The PDK used here is ASAP7 with modified .lib files: the timing, capacitance and power values were changed, while the .lef, .gds and wire RC files are unchanged. All results below are for the modified .lib, and differ from what the original PDK gives.

$ cat config.mk
export PLATFORM = asap7
export DESIGN_NAME = pipe_ctrl_flat
export DESIGN_NICKNAME = d
export VERILOG_FILES = /design/src/rtl/pipe_ctrl_if.sv /design/src/rtl/pipe_ctrl.sv /design/src/flat_wrapper.sv
export SDC_FILE = /design/constraint.sdc
export NUM_CORES = 1
export LEC_CHECK = 0
export BUFFER_PORTS_ARGS = -buffer_cell BUFx2_ASAP7_75t_R
export CORE_UTILIZATION = 57
export CORNER = TC
export DETAILED_ROUTE_END_ITERATION = 16
export GPL_ROUTABILITY_DRIVEN = 0
export GPL_TIMING_DRIVEN = 0
export PLACE_DENSITY_LB_ADDON = 0.15
export SLEW_MARGIN = 20
export SYNTH_ARGS = -nofsm -noshare
export SYNTH_HDL_FRONTEND = slang
export SYNTH_SLANG_ARGS = --single-unit
export TC_NLDM_LIB_FILES = /design/modified/asap7sc7p5t_AO_RVT_TT_nldm_211120.lib /design/modified/asap7sc7p5t_INVBUF_RVT_TT_nldm_220122.lib /design/modified/asap7sc7p5t_OA_RVT_TT_nldm_211120.lib /design/modified/asap7sc7p5t_SIMPLE_RVT_TT_nldm_211120.lib /design/modified/asap7sc7p5t_SEQ_RVT_TT_nldm_220123.lib
$ cat constraint.sdc
# times in ps, capacitances in fF
create_clock -name clk -period 455 [get_ports clk]
set_clock_uncertainty 20 [all_clocks]
set_input_delay 0 -clock clk [delete_from_list [all_inputs] [get_ports clk]]
set_output_delay 0 -clock clk [all_outputs]
set_load 5 [all_outputs]
$ cat src/rtl/pipe_ctrl_if.sv
// Hazard-control bus between the Y86 pipeline datapath and pipe_ctrl.
// The datapath (master) supplies stage icodes/registers; pipe_ctrl (slave) returns controls.
interface pipe_ctrl_if #(
  parameter int CNT_W = 16
);
  logic [3:0]       d_icode;
  logic [3:0]       d_srcA;
  logic [3:0]       d_srcB;
  logic [3:0]       e_icode;
  logic [3:0]       e_dstM;
  logic             e_cnd;
  logic             w_halt;
  logic             f_stall;
  logic             d_stall;
  logic             d_bubble;
  logic             e_bubble;
  logic             m_bubble;
  logic             w_stall;
  logic [1:0]       state_o;
  logic [CNT_W-1:0] stall_cnt;

  modport master (
    output d_icode, d_srcA, d_srcB, e_icode, e_dstM, e_cnd, w_halt,
    input  f_stall, d_stall, d_bubble, e_bubble, m_bubble, w_stall, state_o, stall_cnt
  );

  modport slave (
    input  d_icode, d_srcA, d_srcB, e_icode, e_dstM, e_cnd, w_halt,
    output f_stall, d_stall, d_bubble, e_bubble, m_bubble, w_stall, state_o, stall_cnt
  );
endinterface

$ cat src/rtl/pipe_ctrl.sv
// Y86 5-stage pipeline control: load-use, mispredict, ret and halt handling,
// with an FSM for the ret drain / halt shutdown and a saturating stall counter.
module pipe_ctrl #(
  parameter int CNT_W      = 16,
  parameter int RET_CYCLES = 3    // legal range 2..8
) (
  input logic          clk,
  input logic          rst,
  pipe_ctrl_if.slave   bus
);

  localparam logic [3:0] IC_HALT   = 4'h0;
  localparam logic [3:0] IC_MRMOVL = 4'h5;
  localparam logic [3:0] IC_JXX    = 4'h7;
  localparam logic [3:0] IC_RET    = 4'h9;
  localparam logic [3:0] IC_POPL   = 4'hB;
  localparam logic [3:0] REG_NONE  = 4'hF;
  localparam logic [3:0] RET_LOAD  = 4'(RET_CYCLES - 1);

  typedef enum logic [1:0] {
    S_RUN      = 2'd0,
    S_RET_WAIT = 2'd1,
    S_HALTING  = 2'd2,
    S_HALTED   = 2'd3
  } state_t;

  state_t           r_state;
  state_t           w_state_nxt;
  logic [3:0]       r_ret_cnt;
  logic [3:0]       w_ret_cnt_nxt;
  logic [CNT_W-1:0] r_stall_cnt;

  logic w_mispred;
  logic w_loaduse;
  logic w_f_stall;
  logic w_d_stall;
  logic w_d_bubble;
  logic w_e_bubble;
  logic w_m_bubble;
  logic w_w_stall;

  assign w_mispred = (bus.e_icode == IC_JXX) && !bus.e_cnd;
  assign w_loaduse = ((bus.e_icode == IC_MRMOVL) || (bus.e_icode == IC_POPL)) &&
                     (bus.e_dstM != REG_NONE) &&
                     ((bus.e_dstM == bus.d_srcA) || (bus.e_dstM == bus.d_srcB));

  always_comb begin
    w_state_nxt   = r_state;
    w_ret_cnt_nxt = r_ret_cnt;
    w_f_stall     = 1'b0;
    w_d_stall     = 1'b0;
    w_d_bubble    = 1'b0;
    w_e_bubble    = 1'b0;
    w_m_bubble    = 1'b0;
    w_w_stall     = 1'b0;
    case (r_state)
      S_RUN: begin
        // A mispredict squashes D, so a ret/halt sitting there is wrong-path.
        if (w_mispred) begin
          w_d_bubble = 1'b1;
          w_e_bubble = 1'b1;
        end else if (w_loaduse) begin
          w_f_stall  = 1'b1;
          w_d_stall  = 1'b1;
          w_e_bubble = 1'b1;
        end else if (bus.d_icode == IC_RET) begin
          w_f_stall     = 1'b1;
          w_d_bubble    = 1'b1;
          w_state_nxt   = S_RET_WAIT;
          w_ret_cnt_nxt = RET_LOAD;
        end else if (bus.d_icode == IC_HALT) begin
          w_f_stall   = 1'b1;
          w_d_bubble  = 1'b1;
          w_state_nxt = S_HALTING;
        end else begin
          w_state_nxt = S_RUN;
        end
      end
      S_RET_WAIT: begin
        w_f_stall     = 1'b1;
        w_d_bubble    = 1'b1;
        w_ret_cnt_nxt = r_ret_cnt - 4'd1;
        if (r_ret_cnt == 4'd1) begin
          w_state_nxt = S_RUN;
        end else begin
          w_state_nxt = S_RET_WAIT;
        end
      end
      S_HALTING: begin
        w_f_stall  = 1'b1;
        w_d_bubble = 1'b1;
        if (bus.w_halt) begin
          w_m_bubble  = 1'b1;
          w_w_stall   = 1'b1;
          w_state_nxt = S_HALTED;
        end else begin
          w_state_nxt = S_HALTING;
        end
      end
      S_HALTED: begin
        w_f_stall  = 1'b1;
        w_d_bubble = 1'b1;
        w_e_bubble = 1'b1;
        w_m_bubble = 1'b1;
        w_w_stall  = 1'b1;
      end
      default: begin
        w_state_nxt = S_RUN;
      end
    endcase
    if (w_d_stall) begin
      w_d_bubble = 1'b0;
    end else begin
      w_d_bubble = w_d_bubble;
    end
    if (rst) begin
      w_f_stall  = 1'b0;
      w_d_stall  = 1'b0;
      w_d_bubble = 1'b0;
      w_e_bubble = 1'b0;
      w_m_bubble = 1'b0;
      w_w_stall  = 1'b0;
    end else begin
      w_w_stall  = w_w_stall;
    end
  end

  always_ff @(posedge clk) begin
    if (rst) begin
      r_state   <= S_RUN;
      r_ret_cnt <= 4'd0;
    end else begin
      r_state   <= w_state_nxt;
      r_ret_cnt <= w_ret_cnt_nxt;
    end
  end

  // Saturating count of fetch-stall cycles.
  always_ff @(posedge clk) begin
    if (rst) begin
      r_stall_cnt <= '0;
    end else if (w_f_stall && (r_stall_cnt != {CNT_W{1'b1}})) begin
      r_stall_cnt <= r_stall_cnt + {{(CNT_W-1){1'b0}}, 1'b1};
    end else begin
      r_stall_cnt <= r_stall_cnt;
    end
  end

  assign bus.f_stall   = w_f_stall;
  assign bus.d_stall   = w_d_stall;
  assign bus.d_bubble  = w_d_bubble;
  assign bus.e_bubble  = w_e_bubble;
  assign bus.m_bubble  = w_m_bubble;
  assign bus.w_stall   = w_w_stall;
  assign bus.state_o   = r_state;
  assign bus.stall_cnt = r_stall_cnt;

endmodule
$ cat src/flat_wrapper.sv
// flat-port wrapper written by rule: the top's interface ports become plain ports
module pipe_ctrl_flat 
#(
  parameter int CNT_W      = 16,
  parameter int RET_CYCLES = 3                       
)
  (clk, rst, bus_d_icode, bus_d_srcA, bus_d_srcB, bus_e_icode, bus_e_dstM, bus_e_cnd, bus_w_halt, bus_f_stall, bus_d_stall, bus_d_bubble, bus_e_bubble, bus_m_bubble, bus_w_stall, bus_state_o, bus_stall_cnt);
  pipe_ctrl_if #(.CNT_W(CNT_W)) bus_i ();
  input logic clk;
  input logic rst;
  input wire logic [$bits(bus_i.d_icode)-1:0] bus_d_icode;
  input wire logic [$bits(bus_i.d_srcA)-1:0] bus_d_srcA;
  input wire logic [$bits(bus_i.d_srcB)-1:0] bus_d_srcB;
  input wire logic [$bits(bus_i.e_icode)-1:0] bus_e_icode;
  input wire logic [$bits(bus_i.e_dstM)-1:0] bus_e_dstM;
  input wire logic [$bits(bus_i.e_cnd)-1:0] bus_e_cnd;
  input wire logic [$bits(bus_i.w_halt)-1:0] bus_w_halt;
  output wire logic [$bits(bus_i.f_stall)-1:0] bus_f_stall;
  output wire logic [$bits(bus_i.d_stall)-1:0] bus_d_stall;
  output wire logic [$bits(bus_i.d_bubble)-1:0] bus_d_bubble;
  output wire logic [$bits(bus_i.e_bubble)-1:0] bus_e_bubble;
  output wire logic [$bits(bus_i.m_bubble)-1:0] bus_m_bubble;
  output wire logic [$bits(bus_i.w_stall)-1:0] bus_w_stall;
  output wire logic [$bits(bus_i.state_o)-1:0] bus_state_o;
  output wire logic [$bits(bus_i.stall_cnt)-1:0] bus_stall_cnt;
  assign bus_i.d_icode = bus_d_icode;
  assign bus_i.d_srcA = bus_d_srcA;
  assign bus_i.d_srcB = bus_d_srcB;
  assign bus_i.e_icode = bus_e_icode;
  assign bus_i.e_dstM = bus_e_dstM;
  assign bus_i.e_cnd = bus_e_cnd;
  assign bus_i.w_halt = bus_w_halt;
  assign bus_f_stall = bus_i.f_stall;
  assign bus_d_stall = bus_i.d_stall;
  assign bus_d_bubble = bus_i.d_bubble;
  assign bus_e_bubble = bus_i.e_bubble;
  assign bus_m_bubble = bus_i.m_bubble;
  assign bus_w_stall = bus_i.w_stall;
  assign bus_state_o = bus_i.state_o;
  assign bus_stall_cnt = bus_i.stall_cnt;
  pipe_ctrl #(.CNT_W(CNT_W), .RET_CYCLES(RET_CYCLES)) u_core (.clk(clk), .rst(rst), .bus(bus_i));
endmodule
$ cat asap7_excerpts/config.mk
# Excerpt of asap7/config.mk
# A value set with ?= is a default, which the design's own settings replace.
export DONT_USE_CELLS          = *x1p*_ASAP7* *xp*_ASAP7*
export DONT_USE_CELLS          += SDF* ICG*
export IO_PLACER_H             ?= M4
export IO_PLACER_V             ?= M5
export PLACE_DENSITY ?= 0.60
export MIN_ROUTING_LAYER       ?= M2
export MIN_CLK_ROUTING_LAYER   ?= M4
export MAX_ROUTING_LAYER       ?= M7
$ cat asap7_excerpts/tech.lef
# Excerpt of asap7/lef/asap7_tech_1x_201209.lef
LAYER M1
  TYPE ROUTING ;
  DIRECTION VERTICAL ;
  PITCH 0.036 ;
  WIDTH 0.018 ;
END M1
LAYER M2
  TYPE ROUTING ;
  DIRECTION HORIZONTAL ;
  WIDTH 0.018 ;
  PITCH 0.045 0.036 ;
END M2
LAYER M3
  TYPE ROUTING ;
  DIRECTION VERTICAL ;
  PITCH 0.036 ;
  WIDTH 0.018 ;
END M3
LAYER M4
  TYPE ROUTING ;
  DIRECTION HORIZONTAL ;
  PITCH 0.048 ;
  WIDTH 0.024 ;
END M4
LAYER M5
  TYPE ROUTING ;
  DIRECTION VERTICAL ;
  PITCH 0.048 ;
  WIDTH 0.024 ;
END M5
LAYER M6
  TYPE ROUTING ;
  DIRECTION HORIZONTAL ;
  PITCH 0.064 ;
  WIDTH 0.032 ;
END M6
LAYER M7
  TYPE ROUTING ;
  DIRECTION VERTICAL ;
  PITCH 0.064 ;
  WIDTH 0.032 ;
  TYPE ROUTING ;
  DIRECTION VERTICAL ;
END M7
# Excerpt of asap7/lef/asap7sc7p5t_28_R_1x_220121a.lef
SITE asap7sc7p5t
  CLASS CORE ;
  SIZE 0.054 BY 0.270 ;
END asap7sc7p5t
$ cat asap7_excerpts/setRC.tcl
# Excerpt of asap7/setRC.tcl
# Resistance in kohm and capacitance in fF, per um of wire. Final timing uses extracted values instead.
set_layer_rc -layer M2 -resistance 4.62311E-02 -capacitance 1.84542E-01
set_layer_rc -layer M3 -resistance 3.63251E-02 -capacitance 1.53955E-01
set_layer_rc -layer M4 -resistance 2.03083E-02 -capacitance 1.89434E-01
set_layer_rc -layer M5 -resistance 1.93005E-02 -capacitance 1.71593E-01
set_layer_rc -layer M6 -resistance 1.18619E-02 -capacitance 1.76146E-01
set_layer_rc -layer M7 -resistance 1.25311E-02 -capacitance 1.47030E-01
set_wire_rc -signal -resistance 3.23151E-02 -capacitance 1.73323E-01
set_wire_rc -clock -resistance 5.13971E-02 -capacitance 1.44549E-01
$ cat asap7_excerpts/modified/cells.lib
/* modified .lib: these are not the original PDK's values */
/* An excerpt, not the whole library; the values are the modified ones that the flow read. Cells:
   for some kinds of gate, the type with the most total area after synthesis of run 1. It also
   covers part of the worst setup path after synthesis of run 1. Some of that path's arcs have their
   delay table, with only the index points near the path's slews and loads. Of an arc's conditions,
   only those that set its delay on the path are kept. Further tables are examples, with their first
   few index points only. All files have the units and conditions of the first. Other cells,
   attributes and tables are omitted. */
/* /design/modified/asap7sc7p5t_AO_RVT_TT_nldm_211120.lib (modified) */
library (asap7sc7p5t_AO_RVT_TT_nldm_211120) {
  delay_model : table_lookup;
  capacitive_load_unit (1,ff);
  leakage_power_unit : "1pW";
  time_unit : "1ps";
  voltage_unit : "1V";
  input_threshold_pct_fall : 50;
  input_threshold_pct_rise : 50;
  nom_voltage : 0.7;
  output_threshold_pct_fall : 50;
  output_threshold_pct_rise : 50;
  slew_lower_threshold_pct_fall : 10;
  slew_lower_threshold_pct_rise : 10;
  slew_upper_threshold_pct_fall : 90;
  slew_upper_threshold_pct_rise : 90;
  lu_table_template (delay_template_7x7_x1) {
    variable_1 : input_net_transition;
    variable_2 : total_output_net_capacitance;
  }
  cell (AO21x1_ASAP7_75t_R) {
    area : 0.08748;
    leakage_power () {
      value : 171.08;
    }
    pin (Y) {
      direction : output;
      function : "(A1 * A2) + (B)";
    }
    pin (A1) {
      direction : input;
      capacitance : 0.505983;
    }
    pin (A2) {
      direction : input;
      capacitance : 0.518718;
    }
    pin (B) {
      direction : input;
      capacitance : 0.519371;
    }
  }
  cell (AO21x2_ASAP7_75t_R) {
    area : 0.10206;
    pin (Y) {
      direction : output;
      function : "(A1 * A2) + (B)";
      timing () {
        related_pin : "B";
        timing_sense : positive_unate;
        timing_type : combinational;
        when : "(!A1 * A2)";
        cell_rise (delay_template_7x7_x1) {
          index_1 ("5, 10, 20");
          index_2 ("1.44, 2.88");
          values ( \
            "16.1018, 19.4787", \
            "17.9708, 21.3641", \
            "21.3135, 24.6795" \
          );
        }
      }
    }
    pin (A1) {
      direction : input;
      capacitance : 0.506268;
    }
    pin (A2) {
      direction : input;
      capacitance : 0.520338;
    }
    pin (B) {
      direction : input;
      capacitance : 0.520926;
    }
  }
}
/* /design/modified/asap7sc7p5t_INVBUF_RVT_TT_nldm_220122.lib (modified) */
library (asap7sc7p5t_INVBUF_RVT_TT_nldm_211120) {
  lu_table_template (delay_template_7x7_x1) {
    variable_1 : input_net_transition;
    variable_2 : total_output_net_capacitance;
  }
  power_lut_template (power_template_7x7_x1) {
    variable_1 : input_transition_time;
    variable_2 : total_output_net_capacitance;
  }
  cell (BUFx2_ASAP7_75t_R) {
    area : 0.0729;
    leakage_power () {
      value : 226.467;
    }
    pin (Y) {
      direction : output;
      function : "A";
    }
    pin (A) {
      direction : input;
      capacitance : 0.577021;
    }
  }
  cell (BUFx6f_ASAP7_75t_R) {
    area : 0.1458;
    pin (Y) {
      direction : output;
      function : "A";
      timing () {
        related_pin : "A";
        timing_sense : positive_unate;
        timing_type : combinational;
        cell_fall (delay_template_7x7_x1) {
          index_1 ("10, 20");
          index_2 ("2.88, 5.76, 11.52");
          values ( \
            "18.2164, 20.5343, 24.4147", \
            "21.8982, 24.1833, 28.0641" \
          );
        }
      }
    }
    pin (A) {
      direction : input;
      capacitance : 1.2991;
    }
  }
  cell (INVx1_ASAP7_75t_R) {
    area : 0.04374;
    leakage_power () {
      value : 82.8773;
    }
    pin (Y) {
      direction : output;
      function : "!A";
      internal_power () {
        related_pin : "A";
        rise_power (power_template_7x7_x1) {
          index_1 ("5, 10, 20");
          index_2 ("0.72, 1.44");
          values ( \
            "0.0838874, 0.0860823", \
            "0.0802035, 0.0822742", \
            "0.0789118, 0.0802208" \
          );
        }
      }
    }
    pin (A) {
      direction : input;
      capacitance : 0.619928;
    }
  }
  cell (INVx5_ASAP7_75t_R) {
    area : 0.10206;
    pin (Y) {
      direction : output;
      function : "!A";
      timing () {
        related_pin : "A";
        timing_sense : negative_unate;
        timing_type : combinational;
        cell_rise (delay_template_7x7_x1) {
          index_1 ("10, 20");
          index_2 ("2.88, 5.76");
          values ( \
            "7.54832, 9.88829", \
            "9.98016, 13.0869" \
          );
        }
      }
    }
    pin (A) {
      direction : input;
      capacitance : 2.90749;
    }
  }
}
/* /design/modified/asap7sc7p5t_OA_RVT_TT_nldm_211120.lib (modified) */
library (asap7sc7p5t_OA_RVT_TT_nldm_211120) {
  lu_table_template (delay_template_7x7_x1) {
    variable_1 : input_net_transition;
    variable_2 : total_output_net_capacitance;
  }
  cell (OA211x2_ASAP7_75t_R) {
    area : 0.11664;
    leakage_power () {
      value : 259.851;
    }
    pin (Y) {
      direction : output;
      function : "(A1 * B * C) + (A2 * B * C)";
      timing () {
        related_pin : "A1";
        timing_sense : positive_unate;
        timing_type : combinational;
        cell_rise (delay_template_7x7_x1) {
          index_1 ("5, 10");
          index_2 ("1.44, 2.88, 5.76");
          values ( \
            "15.369, 17.8149, 21.8986", \
            "16.1922, 18.6412, 22.72" \
          );
        }
      }
    }
    pin (A1) {
      direction : input;
      capacitance : 0.409997;
    }
    pin (A2) {
      direction : input;
      capacitance : 0.434203;
    }
    pin (B) {
      direction : input;
      capacitance : 0.330802;
    }
    pin (C) {
      direction : input;
      capacitance : 0.339741;
    }
  }
}
/* /design/modified/asap7sc7p5t_SIMPLE_RVT_TT_nldm_211120.lib (modified) */
library (asap7sc7p5t_SIMPLE_RVT_TT_nldm_211120) {
  lu_table_template (delay_template_7x7_x1) {
    variable_1 : input_net_transition;
    variable_2 : total_output_net_capacitance;
  }
  power_lut_template (power_template_7x7_x1) {
    variable_1 : input_transition_time;
    variable_2 : total_output_net_capacitance;
  }
  cell (AND4x1_ASAP7_75t_R) {
    area : 0.10206;
    leakage_power () {
      value : 128.979;
    }
    pin (Y) {
      direction : output;
      function : "(A * B * C * D)";
    }
    pin (A) {
      direction : input;
      capacitance : 0.499481;
    }
    pin (B) {
      direction : input;
      capacitance : 0.464118;
    }
    pin (C) {
      direction : input;
      capacitance : 0.461415;
    }
    pin (D) {
      direction : input;
      capacitance : 0.476934;
    }
  }
  cell (AND5x2_ASAP7_75t_R) {
    area : 0.2916;
    pin (Y) {
      direction : output;
      function : "(A * B * C * D * E)";
      timing () {
        related_pin : "C";
        timing_sense : positive_unate;
        timing_type : combinational;
        cell_rise (delay_template_7x7_x1) {
          index_1 ("5, 10, 20, 40");
          index_2 ("5.76, 11.52");
          values ( \
            "31.0495, 39.5813", \
            "31.8718, 40.4045", \
            "33.2797, 41.8116", \
            "35.7674, 44.2986" \
          );
        }
      }
    }
    pin (A) {
      direction : input;
      capacitance : 0.837829;
    }
    pin (B) {
      direction : input;
      capacitance : 0.797136;
    }
    pin (C) {
      direction : input;
      capacitance : 0.821367;
    }
    pin (D) {
      direction : input;
      capacitance : 0.795999;
    }
    pin (E) {
      direction : input;
      capacitance : 0.785345;
    }
  }
  cell (NAND2x1_ASAP7_75t_R) {
    area : 0.08748;
    leakage_power () {
      value : 103.096;
    }
    pin (Y) {
      direction : output;
      function : "(!A) + (!B)";
      timing () {
        related_pin : "A";
        timing_sense : negative_unate;
        timing_type : combinational;
        cell_rise (delay_template_7x7_x1) {
          index_1 ("5, 10, 20");
          index_2 ("0.72, 1.44");
          values ( \
            "8.40545, 10.8065", \
            "9.79493, 12.2747", \
            "12.7581, 15.1911" \
          );
        }
      }
    }
    pin (A) {
      direction : input;
      capacitance : 0.970379;
    }
    pin (B) {
      direction : input;
      capacitance : 0.970524;
    }
  }
  cell (NOR2x1_ASAP7_75t_R) {
    area : 0.08748;
    leakage_power () {
      value : 127.197;
    }
    pin (Y) {
      direction : output;
      function : "(!A * !B)";
      timing () {
        related_pin : "A";
        timing_sense : negative_unate;
        timing_type : combinational;
        cell_rise (delay_template_7x7_x1) {
          index_1 ("5, 10");
          index_2 ("0.72, 1.44");
          values ( \
            "5.7926, 7.54369", \
            "6.73104, 8.49596" \
          );
        }
      }
    }
    pin (A) {
      direction : input;
      capacitance : 1.13154;
    }
    pin (B) {
      direction : input;
      capacitance : 1.14941;
    }
  }
  cell (OR4x1_ASAP7_75t_R) {
    area : 0.10206;
    leakage_power () {
      value : 86.1621;
    }
    pin (Y) {
      direction : output;
      function : "(A) + (B) + (C) + (D)";
      timing () {
        related_pin : "D";
        timing_sense : positive_unate;
        timing_type : combinational;
        cell_fall (delay_template_7x7_x1) {
          index_1 ("5, 10");
          index_2 ("0.72, 1.44, 2.88");
          values ( \
            "24.2048, 26.8916, 31.2468", \
            "24.8718, 27.5502, 31.9049" \
          );
        }
      }
    }
    pin (A) {
      direction : input;
      capacitance : 0.518672;
    }
    pin (B) {
      direction : input;
      capacitance : 0.480114;
    }
    pin (C) {
      direction : input;
      capacitance : 0.476566;
    }
    pin (D) {
      direction : input;
      capacitance : 0.493492;
    }
  }
  cell (XOR2x2_ASAP7_75t_R) {
    area : 0.16038;
    leakage_power () {
      value : 263.225;
    }
    pin (Y) {
      direction : output;
      function : "(A * !B) + (!A * B)";
      timing () {
        related_pin : "B";
        timing_sense : negative_unate;
        timing_type : combinational;
        when : "A";
        cell_fall (delay_template_7x7_x1) {
          index_1 ("5, 10");
          index_2 ("1.44, 2.88");
          values ( \
            "28.1869, 31.3681", \
            "29.4139, 32.5877" \
          );
        }
      }
      internal_power () {
        related_pin : "B";
        when : "!A";
        rise_power (power_template_7x7_x1) {
          index_1 ("5, 10");
          index_2 ("1.44, 2.88");
          values ( \
            "0.138641, 0.142977", \
            "0.136679, 0.141254" \
          );
        }
      }
    }
    pin (A) {
      direction : input;
      capacitance : 0.966879;
    }
    pin (B) {
      direction : input;
      capacitance : 1.02063;
    }
  }
}
/* /design/modified/asap7sc7p5t_SEQ_RVT_TT_nldm_220123.lib (modified) */
library (asap7sc7p5t_SEQ_RVT_TT_nldm_220123) {
  lu_table_template (delay_template_7x7) {
    variable_1 : input_net_transition;
    variable_2 : total_output_net_capacitance;
  }
  power_lut_template (passive_power_template_7x1) {
    variable_1 : input_transition_time;
  }
  cell (DFFHQNx1_ASAP7_75t_R) {
    area : 0.2916;
    leakage_power () {
      value : 291.766;
    }
    pin (QN) {
      direction : output;
      function : "IQN";
      timing () {
        related_pin : "CLK";
        timing_sense : non_unate;
        timing_type : rising_edge;
        cell_rise (delay_template_7x7) {
          index_1 ("5, 10");
          index_2 ("0.72, 1.44, 2.88");
          values ( \
            "35.6331, 39.3365, 45.3681", \
            "36.9446, 40.6522, 46.6851" \
          );
        }
      }
    }
    pin (CLK) {
      direction : input;
      capacitance : 0.517462;
      internal_power () {
        when : "(!D * !QN)";
        fall_power (passive_power_template_7x1) {
          index_1 ("5, 10, 20");
          values ( \
            "0.499238, 0.496252, 0.49112" \
          );
        }
      }
    }
    pin (D) {
      direction : input;
      capacitance : 0.609116;
    }
    ff (IQN,IQNN) {
      clocked_on : "CLK";
      next_state : "!D";
    }
  }
}
(results with the modified .lib)
## Word level (Yosys, flattened, before mapping)

Cells that the tools add are included.

- Bits of input ports: 24
- Logic and storage cells: 66
- Output and inout bits: 24
- Bits in registers: 22

- $add $sub $neg: 2
- Eq/ne operators: 15
- Mux-type cells: 32
- Reduce and logical (&&, ||, !) cells: 14

Operator list:

| operator | number |
|---|---|
| two-way mux 1 bit | 19 |
| adder 16 x 1 -> 16 bit, second input constant | 1 |
| != test 16 bit, second input constant | 1 |
| two-way mux 4 bit | 3 |
| equality test 4 x 3 -> 1 bit, second input constant | 2 |
| equality test 4 bit | 2 |
| equality test 4 bit, second input constant | 2 |
| two-way mux 2 bit | 4 |
| one-hot mux 1 bit (2 select lines) | 4 |
| one-hot mux 4 bit (2 select lines) | 1 |
| one-hot mux 2 bit (3 select lines) | 1 |
| equality test 2 bit, second input constant | 2 |
| equality test 4 x 1 -> 1 bit, second input constant | 1 |
| logical AND 1 bit | 4 |
| logical NOT 4 bit | 1 |
| != test 2 bit, second input constant | 2 |
| != test 4 bit, second input constant | 1 |
| AND reduction 4 bit | 1 |
| subtractor 4 x 1 -> 4 bit, second input constant | 1 |
| AND reduction 3 bit | 1 |
| nonzero test 3 bit | 1 |
| OR reduction 3 bit | 1 |
| equality test 2 x 1 -> 1 bit, second input constant | 1 |
| logical NOT 2 bit | 1 |
| other kinds (4) | 5 |

## Depth between registers and ports, before layout

Gate-level depths: netlist of run 1.

- Depth after elaboration: 9
- Mapped depth: 10
- Mapped depth without buffers: 7

## Least setup slack after synthesis of run 1

OpenSTA, ideal clock, no wires.

- Path kind: input -> register
- Start: input port bus_d_srcB[2]
- End: register u_core.r_stall_cnt[12], in the netlist u_core.bus.stall_cnt[12]
- Slack: 200.1 ps
- Library setup time: 13.5 ps
- Data arrival time: 221.5 ps
- Required time: 421.5 ps
- Path buffers: 3
- Cell stages on the path: 10
- Cell sequence: XOR2x2 > OR4x1 > AO221x1 > BUFx6f > AO21x1 > BUFx6f > INVx5 > BUFx12f > AND5x2 > AO21x2

- Word-level cells in the longest chain between the ends: 8

Ends and longest elaborated chain:

| item | line | text |
|---|---|---|
| start: declaration | flat_wrapper.sv:13 | `input wire logic [$bits(bus_i.d_srcB)-1:0] bus_d_srcB;` |
| equality test 4 bit | pipe_ctrl.sv:45 | `((bus.e_dstM == bus.d_srcA) \|\| (bus.e_dstM == bus.d_srcB));` |
| logical OR 1 bit | pipe_ctrl.sv:45 |  |
| logical AND 1 bit | pipe_ctrl.sv:44 | `(bus.e_dstM != REG_NONE) &&` |
| two-way mux 1 bit | pipe_ctrl.sv:62 | `end else if (w_loaduse) begin` |
| two-way mux 1 bit | pipe_ctrl.sv:59 | `if (w_mispred) begin` |
| one-hot mux 1 bit (2 select lines) | pipe_ctrl.sv:56 | `case (r_state)` |
| two-way mux 1 bit | pipe_ctrl.sv:116 | `if (rst) begin` |
| named net bus_f_stall | flat_wrapper.sv:18 | `output wire logic [$bits(bus_i.f_stall)-1:0] bus_f_stall;` |
| logical AND 1 bit | pipe_ctrl.sv:142 | `end else if (w_f_stall && (r_stall_cnt != {CNT_W{1'b1}})) begin` |
| end signal: assignment | pipe_ctrl.sv:143 | `r_stall_cnt <= r_stall_cnt + {{(CNT_W-1){1'b0}}, 1'b1};` |
| end signal: assignment | pipe_ctrl.sv:145 | `r_stall_cnt <= r_stall_cnt;` |
| end: declaration | pipe_ctrl.sv:31 | `logic [CNT_W-1:0] r_stall_cnt;` |

The timed path passes the listed nets, and every way through them passes these cells.
A chain may end at the register's enable or synchronous reset.

## Final worst setup path of run 1

- Start: register u_core.r_state[1], in the netlist u_core.bus.state_o[1]
- End: output port bus_f_stall

- Word-level cells in the longest chain between the ends: 4
- Elaborated cells between the ends (all ways): 7
- Those cells by class: 3 x eq/ne; 2 x mux; 2 x reduce/logical

Ends and longest elaborated chain:

| item | line | text |
|---|---|---|
| start: declaration | pipe_ctrl.sv:27 | `state_t r_state;` |
| start signal: assignment | pipe_ctrl.sv:133 | `r_state <= w_state_nxt;` |
| equality test 2 bit / equality test 2 x 1 -> 1 bit (equally long branches) | pipe_ctrl.sv:56 |  |
| OR reduction 3 bit (no source line) | - |  |
| one-hot mux 1 bit (2 select lines) (*) | pipe_ctrl.sv:56 |  |
| two-way mux 1 bit (*) | pipe_ctrl.sv:116 |  |
| end: declaration | flat_wrapper.sv:18 |  |

Every way passes the cells marked *; elsewhere a longest branch is shown, timed or not.

## The excerpt's cells in the synthesized netlist of run 1

Cells by type:

| cell | number | area of all instances (sq um) |
|---|---|---|
| DFFHQNx1 | 22 | 6.415 |
| XOR2x2 | 8 | 1.283 |
| INVx1 | 28 | 1.225 |
| AO21x1 | 13 | 1.137 |
| NOR2x1 | 13 | 1.137 |
| OR4x1 | 11 | 1.123 |
| OA211x2 | 7 | 0.816 |
| BUFx2 | 10 | 0.729 |
| AND4x1 | 6 | 0.612 |
| NAND2x1 | 6 | 0.525 |
| AO21x2 | 4 | 0.408 |
| AND5x2 | 1 | 0.292 |
| BUFx6f | 2 | 0.292 |
| INVx5 | 1 | 0.102 |
| types not in the excerpt (16) | 59 | 6.415 |
| total | 191 | 22.512 |

## Cell delays on the worst setup path before layout of run 1

OpenSTA, ideal clock, no wires.

- Path kind: input -> register
- Arrival at the input port: 0.0 ps

Arc by arc:

| cell | arc | transitions | input transition (ps) | load (fF) | cell delay (ps) | arrival at the output (ps) |
|---|---|---|---|---|---|---|
| XOR2x2 | B to Y | rise to fall | 0.0 | 0.49 | 24.9 | 24.9 |
| OR4x1 | D to Y | fall to fall | 9.3 | 0.40 | 23.6 | 48.4 |
| AO221x1 | A2 to Y | fall to fall | 7.8 | 1.30 | 34.0 | 82.5 |
| BUFx6f | A to Y | fall to fall | 16.6 | 4.92 | 22.3 | 104.7 |
| AO21x1 | A2 to Y | fall to fall | 10.7 | 1.30 | 23.6 | 128.4 |
| BUFx6f | A to Y | fall to fall | 14.0 | 9.15 | 24.3 | 152.7 |
| INVx5 | A to Y | fall to rise | 15.6 | 3.04 | 9.1 | 161.7 |
| BUFx12f | A to Y | rise to rise | 9.7 | 10.71 | 19.6 | 181.4 |
| AND5x2 | C to Y | rise to rise | 13.7 | 0.51 | 24.6 | 206.0 |
| AO21x2 | B to Y | rise to rise | 8.5 | 0.61 | 15.5 | 221.5 |

- Data arrival time: 221.5 ps
- Required time: 421.5 ps
- Slack: 200.1 ps

(results with the modified .lib)
==> summary.txt, run 1 <==
Logic synthesis
  – Asr flop ratio synth: 0%
  – Seq/Total Area, Yosys: 28.5%
  – Yosys top cell by area: DFFHQNx1
  – Unique masters post-synth: 30
  – Synthesis warning total: 1
  – Synth top cells by count: 28 x INVx1, 22 x DFFHQNx1, 13 x AO21x1, 13 x NOR2x1
  – Top FF cell, synth: DFFHQNx1
  – Synthesized flop and latch total: 22
  – Post-synthesis simple-gate area fraction: 31.0%
  – Adder-Cell Fraction of Synth Area: 0%
  – Top cell type's share of synthesized area: 28.5%
  – Most common cell in the netlist: INVx1
  – Synth Cell Area: 22.5 sq um
  – Syn Area/Cell: 0.118 sq um
  – Xor and xnor area share after synthesis: 6.41%
  – Synthesized Nets: 215
  – Largest family of logic cells by synthesized area: simple AND/OR/NAND/NOR gates
  – Compound-gate portion of the synthesized area: 22.2%
  – Synth area leaders: DFFHQNx1 28%, XOR2x2 5.7%, INVx1 5.4%, AO21x1 5.1%, NOR2x1 5.1%
  – Synth Instances: 191

STA
  – Setup ws final: 182 ps
  – Worst-Margin Slew: 63.1 ps
  – Fin. Hold Viols: 0
  – Max Freq: 3670 MHz
  – Final setup viols: 0
  – Minimum clock period: 273 ps
  – Max Slew Vio Count: 0
  – Slew headroom: 80.3%
  – Unrepaired setup endpoints after global routing: false
  – Post-route setup TNS: 0 ps
  – Tcrit/Tclk final: 59.9%

Min path
  – Tightest Hold Check Type: in -> reg

Layout
  – Layout Utilization: 78.1%
  – Fraction of layout cells with a size suffix above 1: 47.5%
  – Multi-input logic area: 13.4 sq um
  – Nets: 284
  – Register area: 6.42 sq um
  – Antenna diodes: 0
  – Area growth from synthesis to layout: 27.9%
  – Fill count: 191
  – Final cell count without fillers: 303

Route
  – Routed len/inst: 1.45 um
  – Routed WL: 440 um
  – Routed vias: 1,881
  – M4 WL: 45 um
  – Antenna-violating nets left: 0
  – Routed wl M3: 218 um
  – Vias per cell: 6.21
  – Initial DRC count: 25
  – Drc violations: 0
  – Pre-antenna DRT Iters: 2
  – WL M2: 153 um

Critical path
  – Worst Setup End Kind: primary output
  – Worst Setup Path Type: reg -> out
  – Critical Path Source Type: flip-flop
  – Reg2Reg Setup Slack: 198 ps
  – CP arrival: 253 ps
  – Crit path max fanout: 10
  – Crit path cell chain: AND2x2 -> OA21x2 -> AO21x1 -> BUFx6f -> INVx5 -> BUFx12f -> BUFx2
  – Slowest stage delay, CP: 59 ps
  – Critical path's slowest cell: DFFHQNx1
  – Critical Path RT: 435 ps

Run status
  – Status: complete, no violations

Global routing
  – First-pass GRT wire length: 737 um
  – Gr ovfl total: 0
  – Total global routing track utilization: 8.26%
  – Largest net degree at the start of global routing: 13
  – Vias in the first global route: 1,893

Clock tree
  – Latest clock arrival within the worst-skew pair: 52 ps
  – CTS Root Cell: BUFx2
  – TritonCTS Sinks: 22
  – Post-CTS sizing: 0
  – TritonCTS clock tree: done
  – Cts hold-fix bufs: 17
  – Setup Fix Bufs, Post-CTS: 0
  – Cts bufs inserted: 3
  – Clk buf depth: 2
  – H-tree depth: 1
  – Clock slew seen by the registers of the worst setup and hold paths: 42 ps

Placement
  – Hpwl dp: 339 um
  – Dpl ws: 169 ps
  – IO Port Bufs: 47
  – Cell count after placement: 282

Floorplan
  – Placement row count: 22
  – Starting density of the core: 61.0%
  – Die X: 8.28 um
  – Die height: 8.28 um
  – Die area: 68.6 sq um
  – Core area: 36.9 sq um
  – Ports: 48

Power and ir drop
  – Max VDD drop: 1.81 mV
  – Leakage: 0.0406 uW
  – PD cells: 3690 nW/um^2

Job
  – Max-cap violation count: 0
## state kept, by name, indices dropped and copies added (netlist names)
signal                flops
u_core.bus.state_o        2
u_core.bus.stall_cnt     16
u_core.r_ret_cnt          4
## cells by family after synthesis
kind of cell	count (synthesis)
and+or+nand+nor	72
xor gates and xnor gates	9
buffers and inverters	43
DFF	22
AOI/OAI and AO/OA	45
## cell usage in the layout (no fill, tap or decap), drive strengths merged, types with 4 or more instances in the layout
cell type / n
AO21: 17
DFFHQN: 22
NAND2: 6
AND3: 6
OR2: 6
OR4: 11
NOR2: 13
OR3: 11
OA211: 7
OAI21: 6
AOI21: 5
BUF: 82
INV: 29
AND2: 6
OR5: 4
XOR2: 8
OA21: 6
AND4: 6
## metal layers
layer / up-vias / track usage [%] / part of all wire (%)
M7: - / 0 / 0
M6: 0 / 0 / 0
M5: 0 / 2.81 / 5.0
M4: 28 / 4.02 / 10
M3: 92 / 17.8 / 50
M2: 969 / 15.4 / 35
M1: 792 / - / -
## per-stage QoR
stage / hold WS, ps / power (uW) / instance area [sq um]
global route: 2.72 / 109 / 28.8
CTS: 1.02 / 106 / 28.8
detailed placement: 15.3 / 80.4 / 27.2
finish: 2.51 / 106 / 28.8
global placement: 14.7 / 80.1 / 27.2
floorplan: -8.15 / 73.8 / 22.5
## critical path, delay by kind of cell (launching register included)
| kind | cells | cell delay, ps |
|---|---|---|
| buffers and inverters | 4 | 81 |
| flip-flops | 1 | 59 |
| AO/OA/AOI/OAI | 2 | 34 |
| AND/OR/NAND/NOR | 1 | 24 |
## where the power goes
part           internal (uW)  switching [uW]  total (uW)
Clock                   7.04            19.3        26.3
Combinational           12.0            15.1        27.1
Sequential              51.3            1.62        52.9
## area by class of cell
class	instances	share of cell area, %
multi-input combinational	126	46.5
tap	44	4.46
inverter	29	4.61
buffer	14	4.76
sequential	22	22.3
clock buffer	4	1.16
timing repair buffer	64	16.2
## final timing paths
kind                                            to                                  start  depth (start not counted)
min reg2reg  u_core.bus.stall_cnt[13]$_SDFFE_PP0P_  u_core.bus.stall_cnt[13]$_SDFFE_PP0P_                          3
min               u_core.r_ret_cnt[3]$_SDFFE_PP0P_                         bus_d_icode[3]                          5
max reg2reg   u_core.bus.stall_cnt[0]$_SDFFE_PP0P_     u_core.bus.state_o[0]$_SDFFE_PP0P_                          9
max                                    bus_f_stall     u_core.bus.state_o[1]$_SDFFE_PP0P_                          7
No activity file was read; power rests on OpenSTA's default activity.
==> run 2: changes to the inputs <==
--- a/config.mk
+++ b/config.mk
@@ -6,7 +6,7 @@
 export NUM_CORES = 1
 export LEC_CHECK = 0
 export BUFFER_PORTS_ARGS = -buffer_cell BUFx2_ASAP7_75t_R
-export CORE_UTILIZATION = 57
+export CORE_UTILIZATION = 48
 export CORNER = TC
 export DETAILED_ROUTE_END_ITERATION = 16
 export GPL_ROUTABILITY_DRIVEN = 0
==> constraint.sdc (replaced) <==
# times in ps, capacitances in fF
create_clock -name clk -period 230 [get_ports clk]
set_clock_uncertainty 20 [all_clocks]
set_input_delay 0 -clock clk [delete_from_list [all_inputs] [get_ports clk]]
set_output_delay 0 -clock clk [all_outputs]
set_load 5 [all_outputs]
(results with the modified .lib)
==> run 2 against run 1 <==
  * Setup slack worse by 180 ps
  * Flip-flop and latch count unchanged
  * Via count grew 3.8%
  * Clock-buffer cell count stayed put
  * Cell count grew 6.9%
  * Die area increased by 14%
  * Register-to-register slack lost 200 ps
  * Critical path depth is the same
  * First-iteration DRC count fell by 12%
  * Utilization shrank 11 points
  * Largest cell class unchanged
==> summary.txt, run 2 (synthesis gave the netlist of run 1 again) <==
STA
  – Slew headroom: 80.2% (-0.13 points)
  – Worst-Margin Slew: 63.5 ps (+0.417 ps)
  – Minimum clock period: 227 ps
  – Setup ws final: 2.82 ps (-180 ps)
  – Final setup viols: 0 (unchanged)
  – Max Slew Vio Count: 0 (unchanged)
  – Tcrit/Tclk final: 98.8%
  – Max Freq: 4400 MHz
  – Fin. Hold Viols: 0 (unchanged)

Route
  – Vias per cell: 6.03 (-2.9%)
  – Initial DRC count: 22 (-12%)
  – Pre-antenna DRT Iters: 3 (+1)
  – Routed WL: 470 um (+6.8%)
  – Drc violations: 0 (unchanged)
  – Antenna-violating nets left: 0 (unchanged)
  – Routed vias: 1,953 (+3.8%)
  – Routed len/inst: 1.45 um (-0.11%)

Layout
  – Fill count: 268 (+40%)
  – Area growth from synthesis to layout: 37.6%
  – Layout Utilization: 67.5% (-11 points)
  – Antenna diodes: 0 (unchanged)
  – Final cell count without fillers: 324 (+6.9%)
  – Fraction of layout cells with a size suffix above 1: 52.2% (+4.7 points)
  – Number of flip-flops in the largest register: 16 (unchanged)
  – Most common cell after layout, fill and taps aside: BUFx2
  – Nets: 299 (+5.3%)
  – Highest-count cells in the layout ignoring fill and taps: 70 x BUFx2, 26 x INVx1, 22 x DFFHQNx1
  – Post-route cell area: 31.0 sq um (+7.6%)

Floorplan
  – Starting density of the core: 49.0% (-12 points)
  – Die X: 8.85 um (+6.8%)
  – Die area: 78.3 sq um (+14%)
  – Core area: 45.9 sq um (+25%)
  – Placement row count: 25 (+14%)
  – Die height: 8.85 um (+6.8%)
  – Ports: 48 (unchanged)

Power and ir drop
  – Leakage: 0.0484 uW (+19%)
  – Max VDD drop: 2.30 mV (+27%)
  – PD cells: 7020 nW/um^2 (+90%)

Clock tree
  – Clock slew seen by the registers of the worst setup and hold paths: 43 ps (about the same)
  – CTS Root Cell: BUFx2
  – TritonCTS clock tree: done
  – Cts bufs inserted: 3 (unchanged)
  – Clk buf depth: 2 (unchanged)
  – TritonCTS Sinks: 22 (unchanged)
  – H-tree depth: 1 (unchanged)
  – Latest clock arrival within the worst-skew pair: 52 ps (about the same)

Min path
  – Tightest Hold Check Type: in -> reg
  – Worst hold start: bus_d_icode[3]
  – Hold-critical path endpoint: u_core.bus.state_o[1]$_SDFFE_PP0P_
  – WHS Path Cells: 7 (+2)

Global routing
  – Gr ovfl total: 0 (unchanged)
  – Total global routing track utilization: 7.41% (-0.85 points)
  – First-pass GRT wire length: 764 um (+3.7%)
  – Largest net degree at the start of global routing: 13 (unchanged)
  – Vias in the first global route: 1,918 (+1.3%)

Critical path
  – R2r startpoint: u_core.bus.stall_cnt[3]$_SDFFE_PP0P_
  – Critical Path RT: 262 ps (-173 ps)
  – Worst reg2reg path depth: 7 (-2)
  – Worst Setup End Kind: flip-flop
  – Worst Setup Path Type: reg -> reg
  – Critical Path Source Type: flip-flop
  – R2r endpoint: u_core.bus.stall_cnt[5]$_SDFFE_PP0P_
  – CP arrival: 259 ps (+7 ps)
  – Crit path max fanout: 10 (unchanged)
  – Reg2Reg Setup Slack: 3 ps (-195 ps)

Run status
  – Status: complete, no violations

Placement
  – IO Port Bufs: 47 (unchanged)
  – Hpwl dp: 340 um (+0.15%)
  – Placed inst area: 27.4 sq um (+0.70%)
  – Dpl ws: -53.3 ps (-223 ps)
  – Cell count after placement: 288 (+2.1%)

Job
  – Max-cap violation count: 0 (unchanged)
==> run 2: cell count changes in the layout (fill, tap and decap cells not counted), moves of 2 or more <==
cell and delta:
BUFx2 -7, BUFx3 +16, BUFx4f +2, BUFx6f +3, INVx1 -2
==> run 2: layout make-up <==
class | count | area (sq um) | area share (%)
tap | 50 | 1.46 | 4.71
sequential | 22 | 6.42 | 20.7
multi-input combinational | 126 | 13.5 | 43.7
inverter | 29 | 1.37 | 4.42
clock buffer | 4 | 0.335 | 1.08
timing repair buffer | 82 | 6.77 | 21.8
buffer | 11 | 1.09 | 3.53
==> run 2: stage by stage <==
| stage | hold slack, ps | TNS [ps] | power, uW |
|---|---|---|---|
| after floorplan | -8.15 | -222 | 146 |
| after global placement | 14.6 | -762 | 159 |
| after detailed placement | 14.8 | -786 | 159 |
| after CTS | 4.64 | -25.3 | 218 |
| after global routing | 8.54 | -0.708 | 224 |
| final | 7.72 | 0 | 218 |
==> run 2: power breakdown <==
group	switching, uW	internal (uW)
combinational	32.5	28.6
sequential	2.61	101
clock	38.5	13.9
total	73.6	144
==> run 2: per-layer routing <==
layer	routed length, um	global-route usage (%)	vias up
M1	-	-	822
M2	167	14.2	1024
M3	242	16.0	79
M4	40	3.19	28
M5	18	2.23	0
M6	0	0	0
M7	0	0	-
==> run 2: repair_timing <==
action	4_1_cts	5_1_grt
hold buffers	17	0
hold endpoints to repair	16	0
setup buffers	13	5
cloned	0	0
pin swaps	4	3
gates resized for setup	21	4
setup endpoints to repair	17	19
==> run 2: worst max path at each step <==
stage,end,from
2_1_floorplan,u_core.bus.stall_cnt[11]$_SDFFE_PP0P_,bus_d_srcA[2]
3_3_place_gp,u_core.bus.stall_cnt[13]$_SDFFE_PP0P_,bus_e_dstM[2]
3_5_place_dp,u_core.bus.stall_cnt[11]$_SDFFE_PP0P_,bus_e_dstM[2]
4_1_cts,u_core.bus.stall_cnt[12]$_SDFFE_PP0P_,bus_e_dstM[2]
5_1_grt,u_core.bus.stall_cnt[1]$_SDFFE_PP0P_,u_core.bus.stall_cnt[3]$_SDFFE_PP0P_
6_report,u_core.bus.stall_cnt[5]$_SDFFE_PP0P_,u_core.bus.stall_cnt[3]$_SDFFE_PP0P_
==> run 2: worst max-delay path: stages, from the launching register on <==
cell,delay [ps]
DFFHQNx1,57
OR5x1,37
OR3x2,32
NOR2x2,15
NOR2x1,7
AO21x1,19
OA211x2,20
BUFx3,17
==> run 3: changes to the inputs <==
==> constraint.sdc (replaced) <==
# times in ps, capacitances in fF
create_clock -name clk -period 230 [get_ports clk]
set_clock_uncertainty 20 [all_clocks]
set_input_delay 11.5 -clock clk [delete_from_list [all_inputs] [get_ports clk]]
set_output_delay 11.5 -clock clk [all_outputs]
set_load 5 [all_outputs]
(results with the modified .lib)
==> run 3 against run 2 <==
  * The flow now finishes with violations (negative setup slack)
  * Via count down 2.4%
  * Sequential share of layout area down 0.29 points
  * Fmax down 5.7%
  * First-iteration DRC count up 23%
  * Flip-flop and latch count unchanged
  * Final area up 1.4%
  * Die area unchanged
  * Critical path depth down 1
  * Cell count down 2.8%
  * Clock power down 2%
  * Register-to-register slack worse by 6 ps
  * Critical path type is now reg -> out
  * Critical endpoint is now bus_f_stall
  * Largest cell class unchanged
  * Largest power group unchanged
  * Highest routed layer unchanged
==> summary.txt, run 3 (synthesis gave the netlist of run 1 again) <==
Route
  – Routed vias: 1,907 (-2.4%)
  – Vias per cell: 6.05 (+0.43%)
  – M4 WL: 37 um (-7.5%)
  – Routed len/inst: 1.47 um (+1.3%)
  – Initial DRC count: 27 (+23%)
  – Antenna-violating nets left: 0 (unchanged)
  – Drc violations: 0 (unchanged)
  – Routed WL: 463 um (-1.5%)
  – Routed wl M3: 236 um (-2.5%)
  – WL M2: 163 um (-2.4%)
  – Pre-antenna DRT Iters: 3 (unchanged)

Min path
  – Tightest Hold Check Type: in -> reg
  – Hold-critical path endpoint: u_core.bus.stall_cnt[15]$_SDFFE_PP0P_
  – Worst hold start: bus_d_icode[1]
  – WHS Path Cells: 6 (-1)

STA
  – Unrepaired setup endpoints after global routing: true
  – Max Freq: 4150 MHz (-5.7%)
  – Final setup viols: 5 (+5)
  – Slew headroom: 80.3% (+0.20 points)
  – Fin. Hold Viols: 0 (unchanged)
  – Worst-Margin Slew: 62.9 ps (-0.630 ps)
  – Tcrit/Tclk final: 105% (+5.9 points)
  – Minimum clock period: 241 ps (+13.6 ps)
  – Max Slew Vio Count: 0 (unchanged)
  – Setup ws final: -10.8 ps (-13.6 ps)

Layout
  – Most common cell after layout, fill and taps aside: BUFx2
  – Antenna diodes: 0 (unchanged)
  – Number of flip-flops in the largest register: 16 (unchanged)
  – Highest-count cells in the layout ignoring fill and taps: 52 x BUFx2, 26 x INVx1, 22 x DFFHQNx1
  – Area growth from synthesis to layout: 39.6%
  – Fill count: 256 (-4.5%)
  – Final cell count without fillers: 315 (-2.8%)
  – Nets: 290 (-3.0%)
  – Fraction of layout cells with a size suffix above 1: 51.7% (-0.49 points)
  – Multi-input logic area: 13.8 sq um (+2.0%)
  – Register area: 6.42 sq um (unchanged)
  – Post-route cell area: 31.4 sq um (+1.4%)

Power and ir drop
  – PD cells: 6930 nW/um^2 (-1.3%)
  – Max VDD drop: 2.17 mV (-5.7%)
  – Leakage: 0.0502 uW (+3.8%)

Floorplan
  – Core area: 45.9 sq um (unchanged)
  – Die area: 78.3 sq um (unchanged)
  – Die X: 8.85 um (unchanged)
  – Ports: 48 (unchanged)
  – Placement row count: 25 (unchanged)
  – Starting density of the core: 49.0% (unchanged)
  – Die height: 8.85 um (unchanged)

Global routing
  – Gr ovfl total: 0 (unchanged)
  – Total global routing track utilization: 7.62% (+0.22 points)
  – Vias in the first global route: 1,920 (+0.10%)
  – Largest net degree at the start of global routing: 14 (+1)
  – First-pass GRT wire length: 783 um (+2.5%)

Clock tree
  – H-tree depth: 1 (unchanged)
  – Cts bufs inserted: 3 (unchanged)
  – TritonCTS clock tree: done
  – Latest clock arrival within the worst-skew pair: 53 ps (about the same)
  – Clock slew seen by the registers of the worst setup and hold paths: 46 ps (+3 ps)
  – CTS Root Cell: BUFx2
  – TritonCTS Sinks: 22 (unchanged)
  – Clk buf depth: 2 (unchanged)

Run status
  – Status: finished, violations left
  – Failing checks: negative setup slack

Placement
  – Hpwl dp: 342 um (+0.80%)
  – Dpl ws: -65.2 ps (-11.9 ps)
  – IO Port Bufs: 47 (unchanged)
  – Placed inst area: 27.4 sq um (unchanged)
  – Cell count after placement: 288 (unchanged)

Critical path
  – Worst Setup Path Type: reg -> out
  – R2r endpoint: u_core.bus.stall_cnt[13]$_SDFFE_PP0P_
  – Critical Path Source Type: flip-flop
  – CP arrival: 209 ps (-50 ps)
  – Worst reg2reg path depth: 7 (unchanged)
  – Reg2Reg Setup Slack: -3 ps (-6 ps)
  – R2r startpoint: u_core.bus.state_o[1]$_SDFFE_PP0P_
  – Critical Path RT: 199 ps (-64 ps)
  – Crit path max fanout: 3 (-7)
  – Worst Setup End Kind: primary output

Job
  – Max-cap violation count: 0 (unchanged)
-- run 3: cell types whose count changed in the layout (fill, tap and decap cells not counted), moves of 2 or more --
cell,before,now
BUFx12f,2,4
BUFx2,70,52
BUFx6f,5,10
NAND2x1,6,4
NAND2x2,0,2
-- run 3: where the power goes --
part           internal, uW  leakage (uW)  total [uW]  switching (uW)
combinational          30.0        0.0436        62.1            32.1
sequential              101       0.00614         104            2.91
clock                  10.4      0.000505        51.3            40.9
total                   142        0.0502         218            75.9
-- run 3: per-stage QoR --
stage	util, %	hold WS [ps]	total power, uW	setup TNS [ps]
2_1_floorplan	-	3.35	146	-405
3_3_place_gp	59.7	26.1	159	-1024
3_5_place_dp	59.7	26.6	159	-1058
4_1_cts	68.0	1.96	219	-141
5_1_grt	68.4	2.67	224	-73.6
6_report	68.4	2.97	218	-30.9
-- run 3: final cells by class --
cell class / count / share of cell area [%]
buffer: 10 / 3.20
clock buffer: 3 / 0.696
clock inverter: 1 / 0.278
inverter: 29 / 4.41
multi-input combinational: 126 / 44.0
sequential: 22 / 20.4
tap: 50 / 4.64
timing repair buffer: 74 / 22.4
-- run 3: how the worst max path moves through the flow --
stage / from / endpoint / slack, ps / depth (start not counted)
global placement: bus_e_dstM[2] / u_core.bus.stall_cnt[13]$_SDFFE_PP0P_ / -64 / 10
detailed placement: bus_e_dstM[2] / u_core.bus.stall_cnt[11]$_SDFFE_PP0P_ / -65 / 11
finish: u_core.bus.state_o[1]$_SDFFE_PP0P_ / bus_f_stall / -11 / 6
CTS: bus_e_dstM[1] / bus_f_stall / -18 / 10
global route: u_core.bus.state_o[1]$_SDFFE_PP0P_ / bus_f_stall / -15 / 6
floorplan: bus_d_srcA[2] / u_core.bus.stall_cnt[11]$_SDFFE_PP0P_ / -33 / 10
-- run 3: timing repair --
action / in CTS / in global routing
gates cloned: 0 / 0
hold buffers: 11 / 0
endpoints found under the setup margin: 20 / 21
gates resized for setup: 59 / 4
setup buffers: 11 / 6
hold endpoints to repair: 8 / 0
pin swaps: 16 / 7
-- run 3: worst max-delay path: stages (launching register included) --
cell and delay [ps]:
DFFHQNx1 53, AND2x4 17, OA21x2 9, AO21x2 31, INVx5 11, BUFx12f 17, BUFx12f 16
-- run 3: routing by layer --
| layer | global-route usage, % | vias up | share of wire (%) |
|---|---|---|---|
| M6 | 0 | 0 | 0 |
| M4 | 2.98 | 30 | 8.0 |
| M3 | 16.1 | 75 | 51 |
| M7 | 0 | - | 0 |
| M2 | 14.9 | 998 | 35 |
| M1 | - | 804 | - |
| M5 | 2.85 | 0 | 5.4 |
